[config.mk]
export PLATFORM = asap7
export DESIGN_NAME = regfile_banked
export DESIGN_NICKNAME = d
export VERILOG_FILES = /design/src/rtl/regfile_banked.sv
export SDC_FILE = /design/constraint.sdc
export NUM_CORES = 1
export LEC_CHECK = 0
export ABC_AREA = 1
export BUFFER_PORTS_ARGS = -buffer_cell BUFx4_ASAP7_75t_R
export CORE_MARGIN = 1
export CORE_UTILIZATION = 50
export CORNER = WC
export DETAILED_ROUTE_END_ITERATION = 12
export GPL_TIMING_DRIVEN = 1
export PLACE_DENSITY = 0.71
export SYNTH_ARGS = -nofsm -noshare
export SYNTH_HDL_FRONTEND = slang
export SYNTH_SLANG_ARGS = --single-unit
[constraint.sdc]
# times in ps, capacitances in fF
create_clock -name Clk -period 390 [get_ports Clk]
set_input_delay 39 -clock Clk [delete_from_list [all_inputs] [get_ports Clk]]
set_output_delay 39 -clock Clk [all_outputs]
set_load 2 [all_outputs]
[src/rtl/regfile_banked.sv]
// Banked general-purpose register file: one write port, two combinational
// read ports, a synchronous active-bank switch, optional write-through
// bypass, and a handshaked engine that streams out every register of a bank.
module regfile_banked #(
  parameter  int WIDTH  = 16,
  parameter  int NREGS  = 8,
  parameter  int NBANKS = 2,
  parameter  int BYPASS = 1,
  localparam int AW     = $clog2(NREGS),
  localparam int BW     = (NBANKS > 1) ? $clog2(NBANKS) : 1
) (
  input  logic             Clk,
  input  logic             Reset_n,
  input  logic             LD_REG,
  input  logic [AW-1:0]    DR,
  input  logic [AW-1:0]    SR1,
  input  logic [AW-1:0]    SR2,
  input  logic [WIDTH-1:0] In,
  output logic [WIDTH-1:0] SR1_Out,
  output logic [WIDTH-1:0] SR2_Out,
  input  logic             Bank_Sw,
  input  logic [BW-1:0]    Bank_Sel,
  output logic [BW-1:0]    Active_Bank,
  input  logic             Dump_Start,
  input  logic [BW-1:0]    Dump_Bank,
  output logic             Dump_Valid,
  input  logic             Dump_Ready,
  output logic [WIDTH-1:0] Dump_Data,
  output logic [AW-1:0]    Dump_Idx,
  output logic             Dump_Busy,
  output logic             Dump_Done
);

  localparam bit            BYP      = (BYPASS != 0);
  localparam logic [AW-1:0] LAST_IDX = AW'(NREGS - 1);

  typedef enum logic [1:0] {
    IDLE = 2'd0,
    SEND = 2'd1,
    DONE = 2'd2
  } dump_state_t;

  logic [WIDTH-1:0] regs [NBANKS][NREGS];
  logic [BW-1:0]    active_bank;

  dump_state_t      dump_state;
  logic [BW-1:0]    dump_bank_p1;
  logic [AW-1:0]    dump_idx_p1;
  logic [WIDTH-1:0] dump_data_p1;
  logic             dump_vld_p1;
  logic             dump_busy_p1;
  logic             dump_done_p1;

  // Storage: a write always lands in the bank that is active during this cycle
  always_ff @(posedge Clk or negedge Reset_n) begin
    if (!Reset_n) begin
      for (int b = 0; b < NBANKS; b++) begin
        for (int r = 0; r < NREGS; r++) begin
          regs[b][r] <= '0;
        end
      end
    end else if (LD_REG) begin
      regs[active_bank][DR] <= In;
    end
  end

  // Active bank register; takes effect on reads from the next cycle
  always_ff @(posedge Clk or negedge Reset_n) begin
    if (!Reset_n) begin
      active_bank <= '0;
    end else if (Bank_Sw) begin
      active_bank <= Bank_Sel;
    end
  end

  // Combinational read ports with optional forwarding of the write in flight
  always_comb begin
    SR1_Out = regs[active_bank][SR1];
    SR2_Out = regs[active_bank][SR2];
    if (BYP && LD_REG && (DR == SR1)) begin
      SR1_Out = In;
    end
    if (BYP && LD_REG && (DR == SR2)) begin
      SR2_Out = In;
    end
  end

  // Dump engine: captures one word per accepted handshake from its latched
  // bank; every output is registered so Dump_Ready never reaches them
  // combinationally, and a captured word ignores later writes to its source.
  always_ff @(posedge Clk or negedge Reset_n) begin
    if (!Reset_n) begin
      dump_state   <= IDLE;
      dump_bank_p1 <= '0;
      dump_idx_p1  <= '0;
      dump_data_p1 <= '0;
      dump_vld_p1  <= 1'b0;
      dump_busy_p1 <= 1'b0;
      dump_done_p1 <= 1'b0;
    end else begin
      case (dump_state)
        IDLE: begin
          dump_done_p1 <= 1'b0;
          if (Dump_Start) begin
            dump_bank_p1 <= Dump_Bank;
            dump_idx_p1  <= '0;
            dump_data_p1 <= regs[Dump_Bank][0];
            dump_vld_p1  <= 1'b1;
            dump_busy_p1 <= 1'b1;
            dump_state   <= SEND;
          end
        end
        SEND: begin
          if (dump_vld_p1 && Dump_Ready) begin
            if (dump_idx_p1 == LAST_IDX) begin
              dump_vld_p1  <= 1'b0;
              dump_done_p1 <= 1'b1;
              dump_state   <= DONE;
            end else begin
              dump_idx_p1  <= dump_idx_p1 + 1'b1;
              dump_data_p1 <= regs[dump_bank_p1][dump_idx_p1 + 1'b1];
            end
          end
        end
        DONE: begin
          dump_done_p1 <= 1'b0;
          dump_busy_p1 <= 1'b0;
          dump_state   <= IDLE;
        end
        default: begin
          dump_vld_p1  <= 1'b0;
          dump_busy_p1 <= 1'b0;
          dump_done_p1 <= 1'b0;
          dump_state   <= IDLE;
        end
      endcase
    end
  end

  assign Active_Bank = active_bank;
  assign Dump_Valid  = dump_vld_p1;
  assign Dump_Data   = dump_data_p1;
  assign Dump_Idx    = dump_idx_p1;
  assign Dump_Busy   = dump_busy_p1;
  assign Dump_Done   = dump_done_p1;

endmodule

[asap7_excerpts/config.mk]
# Some lines of asap7/config.mk
# A value set with ?= is a default, which the design's own settings replace.
export DONT_USE_CELLS          = *x1p*_ASAP7* *xp*_ASAP7*
export DONT_USE_CELLS          += SDF* ICG*
export IO_PLACER_H             ?= M4
export IO_PLACER_V             ?= M5
export MIN_ROUTING_LAYER       ?= M2
export MIN_CLK_ROUTING_LAYER   ?= M4
export MAX_ROUTING_LAYER       ?= M7
[asap7_excerpts/tech.lef]
# Some lines of asap7/lef/asap7_tech_1x_201209.lef
LAYER M2
  TYPE ROUTING ;
  DIRECTION HORIZONTAL ;
  WIDTH 0.018 ;
  PITCH 0.045 0.036 ;
END M2
LAYER M3
  TYPE ROUTING ;
  DIRECTION VERTICAL ;
  PITCH 0.036 ;
  WIDTH 0.018 ;
END M3
LAYER M4
  TYPE ROUTING ;
  DIRECTION HORIZONTAL ;
  PITCH 0.048 ;
  WIDTH 0.024 ;
END M4
LAYER M5
  TYPE ROUTING ;
  DIRECTION VERTICAL ;
  PITCH 0.048 ;
  WIDTH 0.024 ;
END M5
LAYER M6
  TYPE ROUTING ;
  DIRECTION HORIZONTAL ;
  PITCH 0.064 ;
  WIDTH 0.032 ;
END M6
LAYER M7
  TYPE ROUTING ;
  DIRECTION VERTICAL ;
  PITCH 0.064 ;
  WIDTH 0.032 ;
  TYPE ROUTING ;
  DIRECTION VERTICAL ;
END M7
# Some lines of asap7/lef/asap7sc7p5t_28_R_1x_220121a.lef
SITE asap7sc7p5t
  CLASS CORE ;
  SIZE 0.054 BY 0.270 ;
END asap7sc7p5t
[asap7_excerpts/setRC.tcl]
# Some lines of asap7/setRC.tcl
# Resistance in kohm and capacitance in fF, per um of wire. Final timing uses extracted values instead.
set_layer_rc -layer M2 -resistance 4.62311E-02 -capacitance 1.84542E-01
set_layer_rc -layer M3 -resistance 3.63251E-02 -capacitance 1.53955E-01
set_layer_rc -layer M4 -resistance 2.03083E-02 -capacitance 1.89434E-01
set_layer_rc -layer M5 -resistance 1.93005E-02 -capacitance 1.71593E-01
set_layer_rc -layer M6 -resistance 1.18619E-02 -capacitance 1.76146E-01
set_layer_rc -layer M7 -resistance 1.25311E-02 -capacitance 1.47030E-01
set_wire_rc -signal -resistance 3.23151E-02 -capacitance 1.73323E-01
set_wire_rc -clock -resistance 5.13971E-02 -capacitance 1.44549E-01
[asap7_excerpts/cells.lib]
/* Parts of the Liberty data used for synthesis and timing (excerpt, values as in the source). It
   holds, for a selection of cell families, the type with the most instances after synthesis of run
   1. It also covers part of the worst setup path after synthesis of run 1. Delay tables are given
   for some arcs of that path, cut to the rows and columns near its slews and loads. Of an arc's
   conditions, only those that set its delay on the path are kept. Further tables are examples, with
   their first few index points only. All files have the units and conditions of the first. Other
   cells, attributes and tables are omitted. */
/* asap7/lib/NLDM/asap7sc7p5t_AO_RVT_SS_nldm_211120.lib.gz */
library (asap7sc7p5t_AO_RVT_SS_nldm_211120) {
  delay_model : table_lookup;
  capacitive_load_unit (1,ff);
  leakage_power_unit : "1pW";
  time_unit : "1ps";
  voltage_unit : "1V";
  nom_temperature : 100;
  nom_voltage : 0.63;
  operating_conditions (PVT_0P63V_100C) {
    process : 1;
    temperature : 100;
    voltage : 0.63;
  }
  lu_table_template (delay_template_7x7_x1) {
    variable_1 : input_net_transition;
    variable_2 : total_output_net_capacitance;
  }
  cell (AO21x1_ASAP7_75t_R) {
    area : 0.08748;
    leakage_power () {
      value : 1595.57;
    }
    pin (Y) {
      direction : output;
      function : "(A1 * A2) + (B)";
    }
    pin (A1) {
      direction : input;
      capacitance : 0.514506;
    }
    pin (A2) {
      direction : input;
      capacitance : 0.528252;
    }
    pin (B) {
      direction : input;
      capacitance : 0.529141;
    }
  }
  cell (AOI21x1_ASAP7_75t_R) {
    area : 0.11664;
    pin (Y) {
      direction : output;
      function : "(!A1 * !B) + (!A2 * !B)";
      timing () {
        related_pin : "A2";
        timing_sense : negative_unate;
        timing_type : combinational;
        cell_rise (delay_template_7x7_x1) {
          index_1 ("10, 20, 40, 80");
          index_2 ("0.36, 0.72");
          values ( \
            "13.9075, 16.2542", \
            "16.424, 18.8221", \
            "19.9613, 22.8421", \
            "24.6821, 28.2825" \
          );
        }
      }
    }
    pin (A1) {
      direction : input;
      capacitance : 1.02945;
    }
    pin (A2) {
      direction : input;
      capacitance : 0.885352;
    }
    pin (B) {
      direction : input;
      capacitance : 1.06635;
    }
  }
}
/* asap7/lib/NLDM/asap7sc7p5t_INVBUF_RVT_SS_nldm_220122.lib.gz */
library (asap7sc7p5t_INVBUF_RVT_SS_nldm_211120) {
  lu_table_template (delay_template_7x7_x1) {
    variable_1 : input_net_transition;
    variable_2 : total_output_net_capacitance;
  }
  cell (BUFx6f_ASAP7_75t_R) {
    area : 0.1458;
    pin (Y) {
      direction : output;
      function : "A";
      timing () {
        related_pin : "A";
        timing_sense : positive_unate;
        timing_type : combinational;
        cell_fall (delay_template_7x7_x1) {
          index_1 ("40, 80");
          index_2 ("11.52, 23.04, 46.08");
          values ( \
            "44.7122, 54.6717, 73.7153", \
            "55.4354, 65.6246, 84.6795" \
          );
        }
      }
    }
    pin (A) {
      direction : input;
      capacitance : 1.11924;
    }
  }
  cell (INVx1_ASAP7_75t_R) {
    area : 0.04374;
    pin (Y) {
      direction : output;
      function : "!A";
      timing () {
        related_pin : "A";
        timing_sense : negative_unate;
        timing_type : combinational;
        cell_fall (delay_template_7x7_x1) {
          index_1 ("40, 80");
          index_2 ("1.44, 2.88");
          values ( \
            "23.5335, 31.9242", \
            "32.2549, 44.0278" \
          );
        }
      }
    }
    pin (A) {
      direction : input;
      capacitance : 0.578766;
    }
  }
}
/* asap7/lib/NLDM/asap7sc7p5t_OA_RVT_SS_nldm_211120.lib.gz */
library (asap7sc7p5t_OA_RVT_SS_nldm_211120) {
  lu_table_template (delay_template_7x7_x1) {
    variable_1 : input_net_transition;
    variable_2 : total_output_net_capacitance;
  }
  cell (OAI21x1_ASAP7_75t_R) {
    area : 0.11664;
    leakage_power () {
      value : 1909.21;
    }
    pin (Y) {
      direction : output;
      function : "(!A1 * !A2) + (!B)";
      timing () {
        related_pin : "B";
        timing_sense : negative_unate;
        timing_type : combinational;
        when : "(!A1 * A2)";
        cell_rise (delay_template_7x7_x1) {
          index_1 ("20, 40");
          index_2 ("0.72, 1.44");
          values ( \
            "13.127, 16.0985", \
            "17.3281, 21.4782" \
          );
        }
      }
    }
    pin (A1) {
      direction : input;
      capacitance : 1.02824;
    }
    pin (A2) {
      direction : input;
      capacitance : 0.874367;
    }
    pin (B) {
      direction : input;
      capacitance : 1.16756;
    }
  }
}
/* asap7/lib/NLDM/asap7sc7p5t_SEQ_RVT_SS_nldm_220123.lib */
library (asap7sc7p5t_SEQ_RVT_SS_nldm_220123) {
  lu_table_template (delay_template_7x7) {
    variable_1 : input_net_transition;
    variable_2 : total_output_net_capacitance;
  }
  power_lut_template (passive_power_template_7x1) {
    variable_1 : input_transition_time;
  }
  cell (DFFASRHQNx1_ASAP7_75t_R) {
    area : 0.37908;
    leakage_power () {
      value : 4004.39;
    }
    pin (QN) {
      direction : output;
      function : "IQN";
      timing () {
        related_pin : "CLK";
        timing_sense : non_unate;
        timing_type : rising_edge;
        cell_fall (delay_template_7x7) {
          index_1 ("5, 10");
          index_2 ("2.88, 5.76");
          values ( \
            "103.894, 124.444", \
            "105.75, 126.286" \
          );
        }
      }
    }
    pin (CLK) {
      direction : input;
      capacitance : 0.433982;
      internal_power () {
        when : "(!D * !RESETN * !SETN * !QN)";
        rise_power (passive_power_template_7x1) {
          index_1 ("5, 10, 20");
          values ( \
            "0.212268, 0.210696, 0.208206" \
          );
        }
      }
    }
    pin (D) {
      direction : input;
      capacitance : 0.527811;
    }
    pin (RESETN) {
      direction : input;
      capacitance : 0.704025;
    }
    pin (SETN) {
      direction : input;
      capacitance : 1.02641;
    }
    ff (IQN,IQNN) {
      clear : "!SETN";
      clocked_on : "CLK";
      next_state : "!D";
      preset : "!RESETN";
    }
  }
}
/* asap7/lib/NLDM/asap7sc7p5t_SIMPLE_RVT_SS_nldm_211120.lib.gz */
library (asap7sc7p5t_SIMPLE_RVT_SS_nldm_211120) {
  lu_table_template (delay_template_7x7_x1) {
    variable_1 : input_net_transition;
    variable_2 : total_output_net_capacitance;
  }
  power_lut_template (power_template_7x7_x1) {
    variable_1 : input_transition_time;
    variable_2 : total_output_net_capacitance;
  }
  cell (NAND2x1_ASAP7_75t_R) {
    area : 0.08748;
    leakage_power () {
      value : 1019.9;
    }
    pin (Y) {
      direction : output;
      function : "(!A) + (!B)";
    }
    pin (A) {
      direction : input;
      capacitance : 0.924899;
    }
    pin (B) {
      direction : input;
      capacitance : 0.924444;
    }
  }
  cell (NOR2x1_ASAP7_75t_R) {
    area : 0.08748;
    leakage_power () {
      value : 1352.53;
    }
    pin (Y) {
      direction : output;
      function : "(!A * !B)";
      timing () {
        related_pin : "A";
        timing_sense : negative_unate;
        timing_type : combinational;
        cell_fall (delay_template_7x7_x1) {
          index_1 ("20, 40");
          index_2 ("0.72, 1.44, 2.88");
          values ( \
            "17.4058, 21.118, 28.2535", \
            "23.6587, 28.3449, 35.9602" \
          );
        }
      }
      internal_power () {
        related_pin : "B";
        rise_power (power_template_7x7_x1) {
          index_1 ("5, 10");
          index_2 ("0.72, 1.44, 2.88");
          values ( \
            "0.179063, 0.181669, 0.1831", \
            "0.174262, 0.177388, 0.180003" \
          );
        }
      }
    }
    pin (A) {
      direction : input;
      capacitance : 0.940205;
    }
    pin (B) {
      direction : input;
      capacitance : 0.955654;
    }
  }
}
# Cells and area after synthesis of run 1, for the excerpt's cell types
[synth_cell_usage]
columns = ["lib_cell", "n", "area_um2"]
rows = [
  ["NOR2x1", 562, 49.164],
  ["OAI21x1", 368, 42.924],
  ["DFFASRHQNx1", 282, 106.901],
  ["AO21x1", 278, 24.319],
  ["NAND2x1", 217, 18.983],
  ["INVx1", 154, 6.736],
  ["AOI21x1", 143, 16.680],
  ["BUFx6f", 8, 1.166],
  ["types not in the excerpt (25)", 569, 53.363],
  ["all cells", 2581, 320.235],
]

# Cell delays on the worst setup path before layout of run 1
# Ideal clock, no wire load.
[synth_launch]
kind = "register -> register"
launch_clk_at_ps = 0.0
[synth_path_arcs]
columns = ["lib_cell", "pins", "edges", "in_slew_ps", "output_load_fF", "cell_delay_ps"]
rows = [
  ["DFFASRHQNx1", "CLK to QN", "rise to fall", 0.0, 3.99, 110.0],
  ["NAND3x1", "A to Y", "fall to rise", 70.5, 3.23, 54.0],
  ["INVx1", "A to Y", "rise to fall", 67.1, 2.54, 37.6],
  ["NOR2x1", "A to Y", "fall to rise", 40.6, 1.93, 31.3],
  ["NOR2x2", "B to Y", "rise to fall", 37.9, 7.85, 38.4],
  ["BUFx6f", "A to Y", "fall to fall", 48.7, 11.68, 47.2],
  ["OAI21x1", "B to Y", "fall to rise", 27.5, 0.91, 15.6],
  ["NOR2x1", "A to Y", "rise to fall", 34.9, 0.88, 23.1],
  ["AOI21x1", "A2 to Y", "fall to rise", 22.0, 0.53, 17.9],
]
[synth_path_end]
arrival_time_ps = 375.1
required_ps = 353.1
slack_ps = -22.0

==> key figures, run 1 <==
STA
  – Crit share post-route: 152%
  – Final Hold Fails: 0
  – Fmax achieved: 1680 MHz
  – Worst clock skew: 11.7 ps
  – Period minus WS final: 594 ps
  – Slew @ Worst Pin: 184 ps
  – Slew margin rel.: 42.5%
  – Setup Viol. Count Final: 307
  – Slew Viols, Final: 0
  – Setup ws final: -204 ps
  – RSZ-0062 raised after global routing: true
  – Hold WS: 3.29 ps

Drt
  – Drt initial violations: 626
  – Mean routed wirelength per cell: 2.88 um
  – First-pass DRT Iterations: 5
  – Number of remaining DRC errors: 0
  – Via density: 7.71
  – Via count: 25.8k
  – Final wirelength: 9.63 mm
  – Antenna viol nets, final: 0

Synthesis
  – Synth Warn #: 1
  – Post-synthesis cell type count: 33
  – Syn Area/Cell: 0.124 um2
  – Synth Flop Type: DFFASRHQNx1
  – Netlist Area Pre-Place: 320 um2
  – FFs w/ async S/R, synth: 100%
  – Instance count of the mapped netlist: 2581
  – Register area share after synthesis: 33.4%
  – Synth Register Bits: 282

Clock network
  – Clock latency on the worst-skew pair: 129 ps
  – Reg clk slew, reported paths: 25 ps
  – TritonCTS clock tree: built
  – Root buffer cell: BUFx8
  – Clock Sinks: 282
  – H-tree Lvls: 1
  – Longest Clk Path Bufs: 3
  – TritonCTS Buffers: 19

Run status
  – Status: complete, but fails checks
  – Violated checks: setup timing

Job
  – Max-cap violation count: 0

Worst setup path
  – Worst r2r src: Active_Bank
  – Stages on worst setup path: 10
  – CP Launch Type: register
  – Critical path class: reg2out
  – R2R cell count: 11
  – Arr. time, crit path: 555 ps
  – Critical path fanouts, max: 7
  – WP data required: 351 ps
  – Cell mode on critical path: OAI21x1
  – Cell Chain, Critical Path: BUFx6f -> BUFx12f -> BUFx3 -> NAND2x1 -> OA21x2 -> OAI21x1 -> OAI21x1 -> NOR2x1 -> OAI21x1 -> BUFx4
  – Buf+Inv Stages, Crit Path: 4
  – CP max stage delay: 93 ps
  – Critical path endpoint category: primary output
  – Cell family with most CP delay: buffers and inverters
  – CP startpoint: Active_Bank
  – CP max-delay cell: DFFASRHQNx1

GRT
  – First-pass GRT wire length: 13.5 mm
  – Grt ovf: 0
  – Largest net degree at the start of global routing: 49
  – Vias in the first global route: 22.8k
  – GRT Total Usage: 14.8%

Pwr
  – Total power: 3.92 mW
  – Maximum vdd drop: 5.39 mV
  – Power density over cell area: 10200 mW/mm2
  – Static Leak: 4010 nW

Floorplan
  – Core Region: 635 um2
  – Die Height: 27.3 um
  – FP Rows: 93
  – Die outline area: 746 um2
  – Starting density of the core: 50.5%
  – Chip Width: 27.3 um
  – I/O Pins: 88

Final layout
  – P&R area growth vs syn: 19.9%
  – Most frequent cells in the layout: NOR2x1, OAI21x1, DFFASRHQNx1, TIEHIx1, AO21x1
  – Share of layout cells above drive strength 1: 25.6%
  – Fillers: 3311
  – Final-stage net count: 3130
  – Commonest non-fill, non-tap cell in the layout: NOR2x1
  – Final Util: 60.5%
  – # diodes: 0

Hold path
  – Hold Path Class: in2async

Placed design
  – Worst slack at placement: -69.9 ps
  – GP Congestion: 0.637
  – Final HPWL DP: 6.68 mm
  – IO buf count: 87
-- worst paths after layout --
| path | to | slack [ps] |
|---|---|---|
| setup / recovery | SR2_Out[6] | -204 |
| hold / removal | regs[96] | 3 |
| setup reg to reg | regs[109] | -93 |
| hold reg to reg | Dump_Data[12] | 102 |
| max in group asynchronous | regs[189] | 309 |
| min in group Clk | regs[241] | 5 |
-- cells by family (layout without fill, tap and decap cells) --
kind of cell	after synthesis	after routing	share of synthesized area, %
AO/OA/AOI/OAI	891	891	29.5
XOR/XNOR	4	4	0.205
buffers and inverters	383	630	7.89
flip-flops	282	282	33.4
other	1	282	0.0137
AND/OR/NAND/NOR	1020	1020	29.0
-- stage by stage --
| stage | std cells | TNS (ps) | cell area (um2) |
|---|---|---|---|
| floorplan | 2862 | -229 | 333 |
| global placement | 3236 | -8523 | 358 |
| detailed placement | 3236 | -9760 | 358 |
| CTS | 3309 | -19115 | 377 |
| global route | 3342 | -24794 | 384 |
| finish | 3342 | -21982 | 384 |
-- worst reg2reg max path, delay by kind of cell (launching register included) --
family / cells / stage delay, ps
AO/OA/AOI/OAI: 1 / 26
buffers and inverters: 7 / 247
flip-flops: 1 / 87
AND/OR/NAND/NOR: 3 / 88
-- synthesized netlist by cell type, types with 9 or more instances --
cell type    count  area (um2)
OAI21x1        368        42.9
AND3x1          15        1.31
INVx2            9       0.525
AO21x1         278        24.3
NAND2x1        217        19.0
AND2x2         129        11.3
NOR3x1          36        5.77
DFFASRHQNx1    282         107
AOI21x1        143        16.7
BUFx3           42        3.67
OR3x1           33        2.89
OR2x2           14        1.22
INVx1          154        6.74
BUFx2          153        11.2
OA21x2          99        10.1
NOR2x1         562        49.2
-- power breakdown --
| part | total, mW | switching, mW | leakage [nW] | internal [mW] |
|---|---|---|---|---|
| Sequential | 1.07 | 0.174 | 700 | 0.899 |
| Combinational | 2.29 | 1.28 | 3150 | 1.01 |
| Clock | 0.563 | 0.258 | 162 | 0.305 |
| Total | 3.92 | 1.71 | 4010 | 2.21 |
-- per-layer routing --
| layer | wire [um] | track usage (%) | vias up | share of wire [%] |
|---|---|---|---|---|
| M5 | 347 | 3.20 | 0 | 3.6 |
| M3 | 4860 | 32.0 | 2161 | 50 |
| M1 | - | - | 9099 | - |
| M2 | 2980 | 33.4 | 14281 | 31 |
| M6 | 0 | 0 | 0 | 0 |
| M7 | 0 | 0 | - | 0 |
| M4 | 1440 | 3.29 | 221 | 15 |
-- cell type report --
class / instances / area, um2 / share of cell area, %
Tap cell: 233 / 6.79 / 1.77
Inverter: 168 / 8.08 / 2.10
Timing Repair Buffer: 429 / 50.6 / 13.2
Clock inverter: 6 / 0.583 / 0.152
Clock buffer: 27 / 7.10 / 1.85
Sequential cell: 282 / 107 / 27.8
Tie cell: 282 / 12.3 / 3.21
Multi-Input combinational cell: 1915 / 191 / 49.9
-- sequential cells by signal (all words and copies together), names as in the netlist --
signal,count
regs,256
Dump_Done,1
Dump_Busy,1
Dump_Idx,3
Dump_Valid,1
dump_state,2
Active_Bank,1
dump_bank_p1,1
Dump_Data,16
-- timing repair --
action / 4_1_cts / 5_1_grt
setup buffers: 9 / 12
hold buffers: 24 / 0
hold endpoints to repair: 437 / 0
cloned: 10 / 23
setup endpoints to repair: 296 / 308
pin swaps: 57 / 49
Power figures use the tool's default switching activity.
==> run 2, diff against run 1 <==
--- a/config.mk
+++ b/config.mk
@@ -8,11 +8,10 @@
 export ABC_AREA = 1
 export BUFFER_PORTS_ARGS = -buffer_cell BUFx4_ASAP7_75t_R
 export CORE_MARGIN = 1
-export CORE_UTILIZATION = 50
+export CORE_UTILIZATION = 44
 export CORNER = WC
 export DETAILED_ROUTE_END_ITERATION = 12
 export GPL_TIMING_DRIVEN = 1
-export PLACE_DENSITY = 0.71
 export SYNTH_ARGS = -nofsm -noshare
 export SYNTH_HDL_FRONTEND = slang
 export SYNTH_SLANG_ARGS = --single-unit
==> key figures, run 2 (synthesis gave the netlist of run 1 again) <==
Run status
  – Status: complete, but fails checks
  – Violated checks: setup timing

GRT
  – GRT Total Usage: 13.7%
  – Largest net degree at the start of global routing: 54
  – Vias in the first global route: 22.2k
  – First-pass GRT wire length: 14.0 mm
  – Grt ovf: 0

Worst setup path
  – CP max-delay cell: DFFASRHQNx1
  – Worst r2r src: Active_Bank
  – Critical path class: reg2out
  – Critical path fanouts, max: 9
  – R2R cell count: 12
  – Reg2reg setup slack: -119 ps
  – R2r endpoint: regs[34]
  – Arr. time, crit path: 548 ps
  – WP data required: 351 ps
  – CP max stage delay: 92 ps
  – Cell Chain, Critical Path: BUFx6f -> BUFx12f -> BUFx12f -> NAND2x1 -> OA21x2 -> NAND2x1 -> AOI21x1 -> NOR2x1 -> OAI21x1 -> BUFx6f
  – Critical Path Sink: SR1_Out[0]
  – CP Launch Type: register
  – Critical path endpoint category: primary output
  – CP startpoint: Active_Bank

Final layout
  – Most frequent cells in the layout: NOR2x1, OAI21x1, DFFASRHQNx1, TIEHIx1, AO21x1
  – Reg with most FFs: regs
  – Fillers: 3896
  – Footprint of the multi-input gates: 191 um2
  – Final Non-Filler Cells: 3358
  – FF+latch area: 107 um2
  – Share of layout cells above drive strength 1: 25.2%
  – Final-stage net count: 3130
  – # diodes: 0
  – Max FFs per register: 256
  – P&R area growth vs syn: 19.4%
  – Commonest non-fill, non-tap cell in the layout: NOR2x1

Floorplan
  – I/O Pins: 88
  – FP Rows: 99
  – Core Region: 720 um2
  – Die outline area: 840 um2
  – Chip Width: 29.0 um
  – Die Height: 29.0 um
  – Starting density of the core: 44.5%

Placed design
  – GP Congestion: 0.602
  – Final HPWL DP: 6.93 mm
  – IO buf count: 87
  – Placed Cells: 3256

Clock network
  – Root buffer cell: BUFx8
  – Longest Clk Path Bufs: 3
  – Clock latency on the worst-skew pair: 133 ps
  – H-tree Lvls: 1
  – TritonCTS Buffers: 20
  – Reg clk slew, reported paths: 22 ps
  – Clock Sinks: 282
  – TritonCTS clock tree: built

Pwr
  – Static Leak: 3940 nW
  – Power density over cell area: 10300 mW/mm2
  – Maximum vdd drop: 7.22 mV
  – Total power: 3.96 mW

STA
  – Setup TNS: -21771 ps
  – Hold WS: 6.68 ps
  – Slew Viols, Final: 0
  – Slew @ Worst Pin: 203 ps
  – Slew margin rel.: 36.6%
  – Final Hold Fails: 0
  – Setup ws final: -197 ps
  – RSZ-0062 raised after global routing: true
  – Period minus WS final: 587 ps
  – Worst clock skew: 11.6 ps
  – Crit share post-route: 150%
  – Setup Viol. Count Final: 303
  – Fmax achieved: 1700 MHz

Hold path
  – Hold Path Class: in2reg

Job
  – Max-cap violation count: 0

Drt
  – Drt initial violations: 546
  – Number of remaining DRC errors: 0
  – Mean routed wirelength per cell: 2.92 um
  – Top sig layer: M5
  – M2 Wirelength: 3.48 mm
  – Antenna viol nets, final: 0
  – M3 Wirelength: 5.14 mm
  – First-pass DRT Iterations: 4
  – Via count: 25.7k
  – M4 routed WL: 996 um
  – Final wirelength: 9.79 mm
  – Via density: 7.66
-- run 2: worst min-delay path by stage --
stage	cells after the start	slack, ps	end	from
finish	3	7	regs[114]	In[2]
global route	3	0.6	regs[56]	In[8]
CTS	3	0.7	regs[115]	In[3]
detailed placement	1	54	regs[155]	Reset_n
global placement	1	54	regs[151]	Reset_n
floorplan	0	11	Active_Bank	Reset_n
-- run 2: routing by layer --
layer / vias to the layer above / global-route usage, %
M2: 14800 / 32.1
M5: 0 / 1.56
M6: 0 / 0
M7: - / 0
M3: 1660 / 30.5
M4: 148 / 2.13
M1: 9101 / -
-- run 2: worst max-delay path, delay by kind of cell (launching register included) --
| family | cells | cell delay, ps |
|---|---|---|
| AO/OA/AOI/OAI | 3 | 101 |
| flip-flops | 1 | 92 |
| buffers and inverters | 4 | 149 |
| AND/OR/NAND/NOR | 3 | 67 |
-- run 2: power breakdown --
group	internal, mW	switching (mW)
clock	0.327	0.257
sequential	0.899	0.170
combinational	1.01	1.29
total	2.24	1.71
-- run 2: area by class of cell --
class	count	area share [%]
Clock buffer	30	2.02
Inverter	168	2.10
Tie cell	282	3.23
Timing Repair Buffer	428	12.8
Tap cell	248	1.89
Sequential cell	282	28.0
Multi-Input combinational cell	1915	49.9
Clock inverter	5	0.107
-- run 2: stage by stage --
step | worst slack, ps | cell area (um2) | util, %
2_1_floorplan | -19.2 | 333 | -
3_3_place_gp | -68.8 | 359 | 49.9
3_5_place_dp | -74.0 | 359 | 49.9
4_1_cts | -199 | 378 | 52.5
5_1_grt | -217 | 382 | 53.1
6_report | -197 | 382 | 53.1
-- run 2: timing repair --
action	CTS	global route
pin swaps	70	27
endpoints found under the setup margin	300	305
hold buffers	32	0
setup buffers	6	6
endpoints found under the hold margin	317	0
cloned	13	10
==> run 3, diff against run 2 <==
--- a/config.mk
+++ b/config.mk
@@ -7,6 +7,7 @@
 export LEC_CHECK = 0
 export ABC_AREA = 1
 export BUFFER_PORTS_ARGS = -buffer_cell BUFx4_ASAP7_75t_R
+export CAP_MARGIN = 0
 export CORE_MARGIN = 1
 export CORE_UTILIZATION = 44
 export CORNER = WC
==> constraint.sdc (replaced) <==
# times in ps, capacitances in fF
create_clock -name Clk -period 390 [get_ports Clk]
set_input_delay 78 -clock Clk [delete_from_list [all_inputs] [get_ports Clk]]
set_output_delay 78 -clock Clk [all_outputs]
set_load 2 [all_outputs]
==> key figures, run 3 (synthesis gave the netlist of run 1 again) <==
Final layout
  – Max FFs per register: 256
  – Final Non-Filler Cells: 3602
  – Final-stage net count: 3373
  – FF+latch area: 107 um2
  – Final Util: 56.1%
  – Commonest non-fill, non-tap cell in the layout: NOR2x1
  – Fillers: 3901
  – # diodes: 0
  – P&R area growth vs syn: 26.2%
  – Most frequent cells in the layout: NOR2x1, BUFx2, OAI21x1
  – Share of layout cells above drive strength 1: 30.9%
  – Footprint of the multi-input gates: 191 um2
  – Reg with most FFs: regs

Worst setup path
  – CP Launch Type: register
  – Cell Chain, Critical Path: BUFx6f -> BUFx12f -> BUFx12f -> NAND2x2 -> OA21x2 -> NAND2x1 -> AOI21x1 -> NOR2x1 -> OAI21x1 -> BUFx6f
  – Critical path endpoint category: primary output
  – WP data required: 312 ps
  – Arr. time, crit path: 573 ps
  – Worst r2r src: Active_Bank
  – CP max stage delay: 95 ps
  – CP max-delay cell: DFFASRHQNx1
  – Critical path class: reg2out
  – Critical path fanouts, max: 9
  – Cell family with most CP delay: buffers and inverters
  – Buf+Inv Stages, Crit Path: 4
  – R2R cell count: 11
  – Reg2reg setup slack: -120 ps
  – R2r endpoint: regs[169]

Floorplan
  – Die outline area: 840 um2
  – Core Region: 720 um2
  – Starting density of the core: 44.5%
  – I/O Pins: 88
  – Die Height: 29.0 um
  – FP Rows: 99
  – Chip Width: 29.0 um

Pwr
  – Static Leak: 4300 nW
  – Maximum vdd drop: 5.76 mV
  – Power density over cell area: 10400 mW/mm2
  – Total power: 4.22 mW

Placed design
  – GP Congestion: 0.644
  – Worst slack at placement: -120 ps
  – Placed Cells: 3514
  – Final HPWL DP: 7.56 mm
  – IO buf count: 87

Drt
  – Antenna viol nets, final: 0
  – Final wirelength: 10.2 mm
  – Mean routed wirelength per cell: 2.83 um
  – Via density: 7.37
  – First-pass DRT Iterations: 5
  – Drt initial violations: 487
  – Via count: 26.5k
  – Number of remaining DRC errors: 0

STA
  – Slew margin rel.: 53.1%
  – Setup ws final: -261 ps
  – Setup TNS: -23052 ps
  – Crit share post-route: 167%
  – Setup Viol. Count Final: 310
  – Slew @ Worst Pin: 150 ps
  – Slew Viols, Final: 0
  – Worst clock skew: 14.8 ps
  – Fmax achieved: 1540 MHz
  – Final Hold Fails: 0
  – Period minus WS final: 651 ps
  – RSZ-0062 raised after global routing: true

GRT
  – GRT Total Usage: 14.3%
  – Largest net degree at the start of global routing: 45
  – Vias in the first global route: 23.4k
  – Grt ovf: 0
  – First-pass GRT wire length: 14.6 mm

Hold path
  – Hold Path Class: in2async

Clock network
  – Root buffer cell: BUFx8
  – H-tree Lvls: 1
  – Clock Sinks: 282
  – Reg clk slew, reported paths: 26 ps
  – Clock latency on the worst-skew pair: 134 ps
  – Longest Clk Path Bufs: 3
  – TritonCTS Buffers: 20
  – TritonCTS clock tree: built

Run status
  – Status: complete, but fails checks
  – Violated checks: setup timing

Job
  – Max-cap violation count: 0
-- run 3: changes by cell type in the layout (fill, tap and decap cells not counted), moves of 9 or more --
cell / delta
NAND2x1: -12
BUFx2: +216
NAND2x2: +12
BUFx6f: +11
BUFx12f: +18
BUFx4: +9
-- run 3: cell type report --
cell class / instances / share of cell area (%)
multi-input combinational: 1915 / 47.3
clock buffer: 25 / 1.69
inverter: 168 / 2.01
tap: 248 / 1.79
timing repair buffer: 671 / 17.5
clock inverter: 11 / 0.260
tie: 282 / 3.05
sequential: 282 / 26.5
-- run 3: timing repair --
item / CTS / global route
hold endpoints to repair: 39 / 0
endpoints found under the setup margin: 278 / 311
setup buffers: 20 / 8
hold buffers: 4 / 0
pin swaps: 85 / 39
gates cloned: 14 / 7
-- run 3: routing by layer --
layer	share of wire (%)	vias up	wire length [um]	track usage, %
M7	0	-	0	0
M6	0.0098	0	1	0
M5	2.3	2	234	2.08
M4	14	157	1400	4.34
M3	51	1830	5170	30.7
M2	33	14957	3400	32.2
M1	-	9586	-	-
-- run 3: worst max-delay path by stage --
stage	start	endpoint	slack [ps]	depth (start not counted)
finish	Active_Bank	SR2_Out[10]	-261	10
global route	Active_Bank	SR1_Out[3]	-269	11
CTS	Active_Bank	SR2_Out[15]	-248	10
detailed placement	Active_Bank	SR2_Out[3]	-120	9
global placement	Active_Bank	SR2_Out[3]	-119	9
floorplan	SR1[1]	SR1_Out[10]	-24	8
-- run 3: tightest hold or removal path: cells and delay by family --
family / cells / cell delay (ps)
buffers and inverters: 3 / 112
-- run 3: stage by stage --
step | area [um2] | hold slack [ps]
finish | 404 | 11.7
global route | 404 | 9.88
CTS | 401 | 8.76
detailed placement | 380 | 95.2
global placement | 380 | 95.0
floorplan | 336 | 49.8
-- run 3: power breakdown --
group          total (mW)  internal [mW]  switching (mW)  leakage, nW
logic                2.61           1.22            1.39         3440
registers            1.03          0.898           0.132          700
clock network       0.575          0.300           0.275          164
total                4.22           2.42            1.79         4300
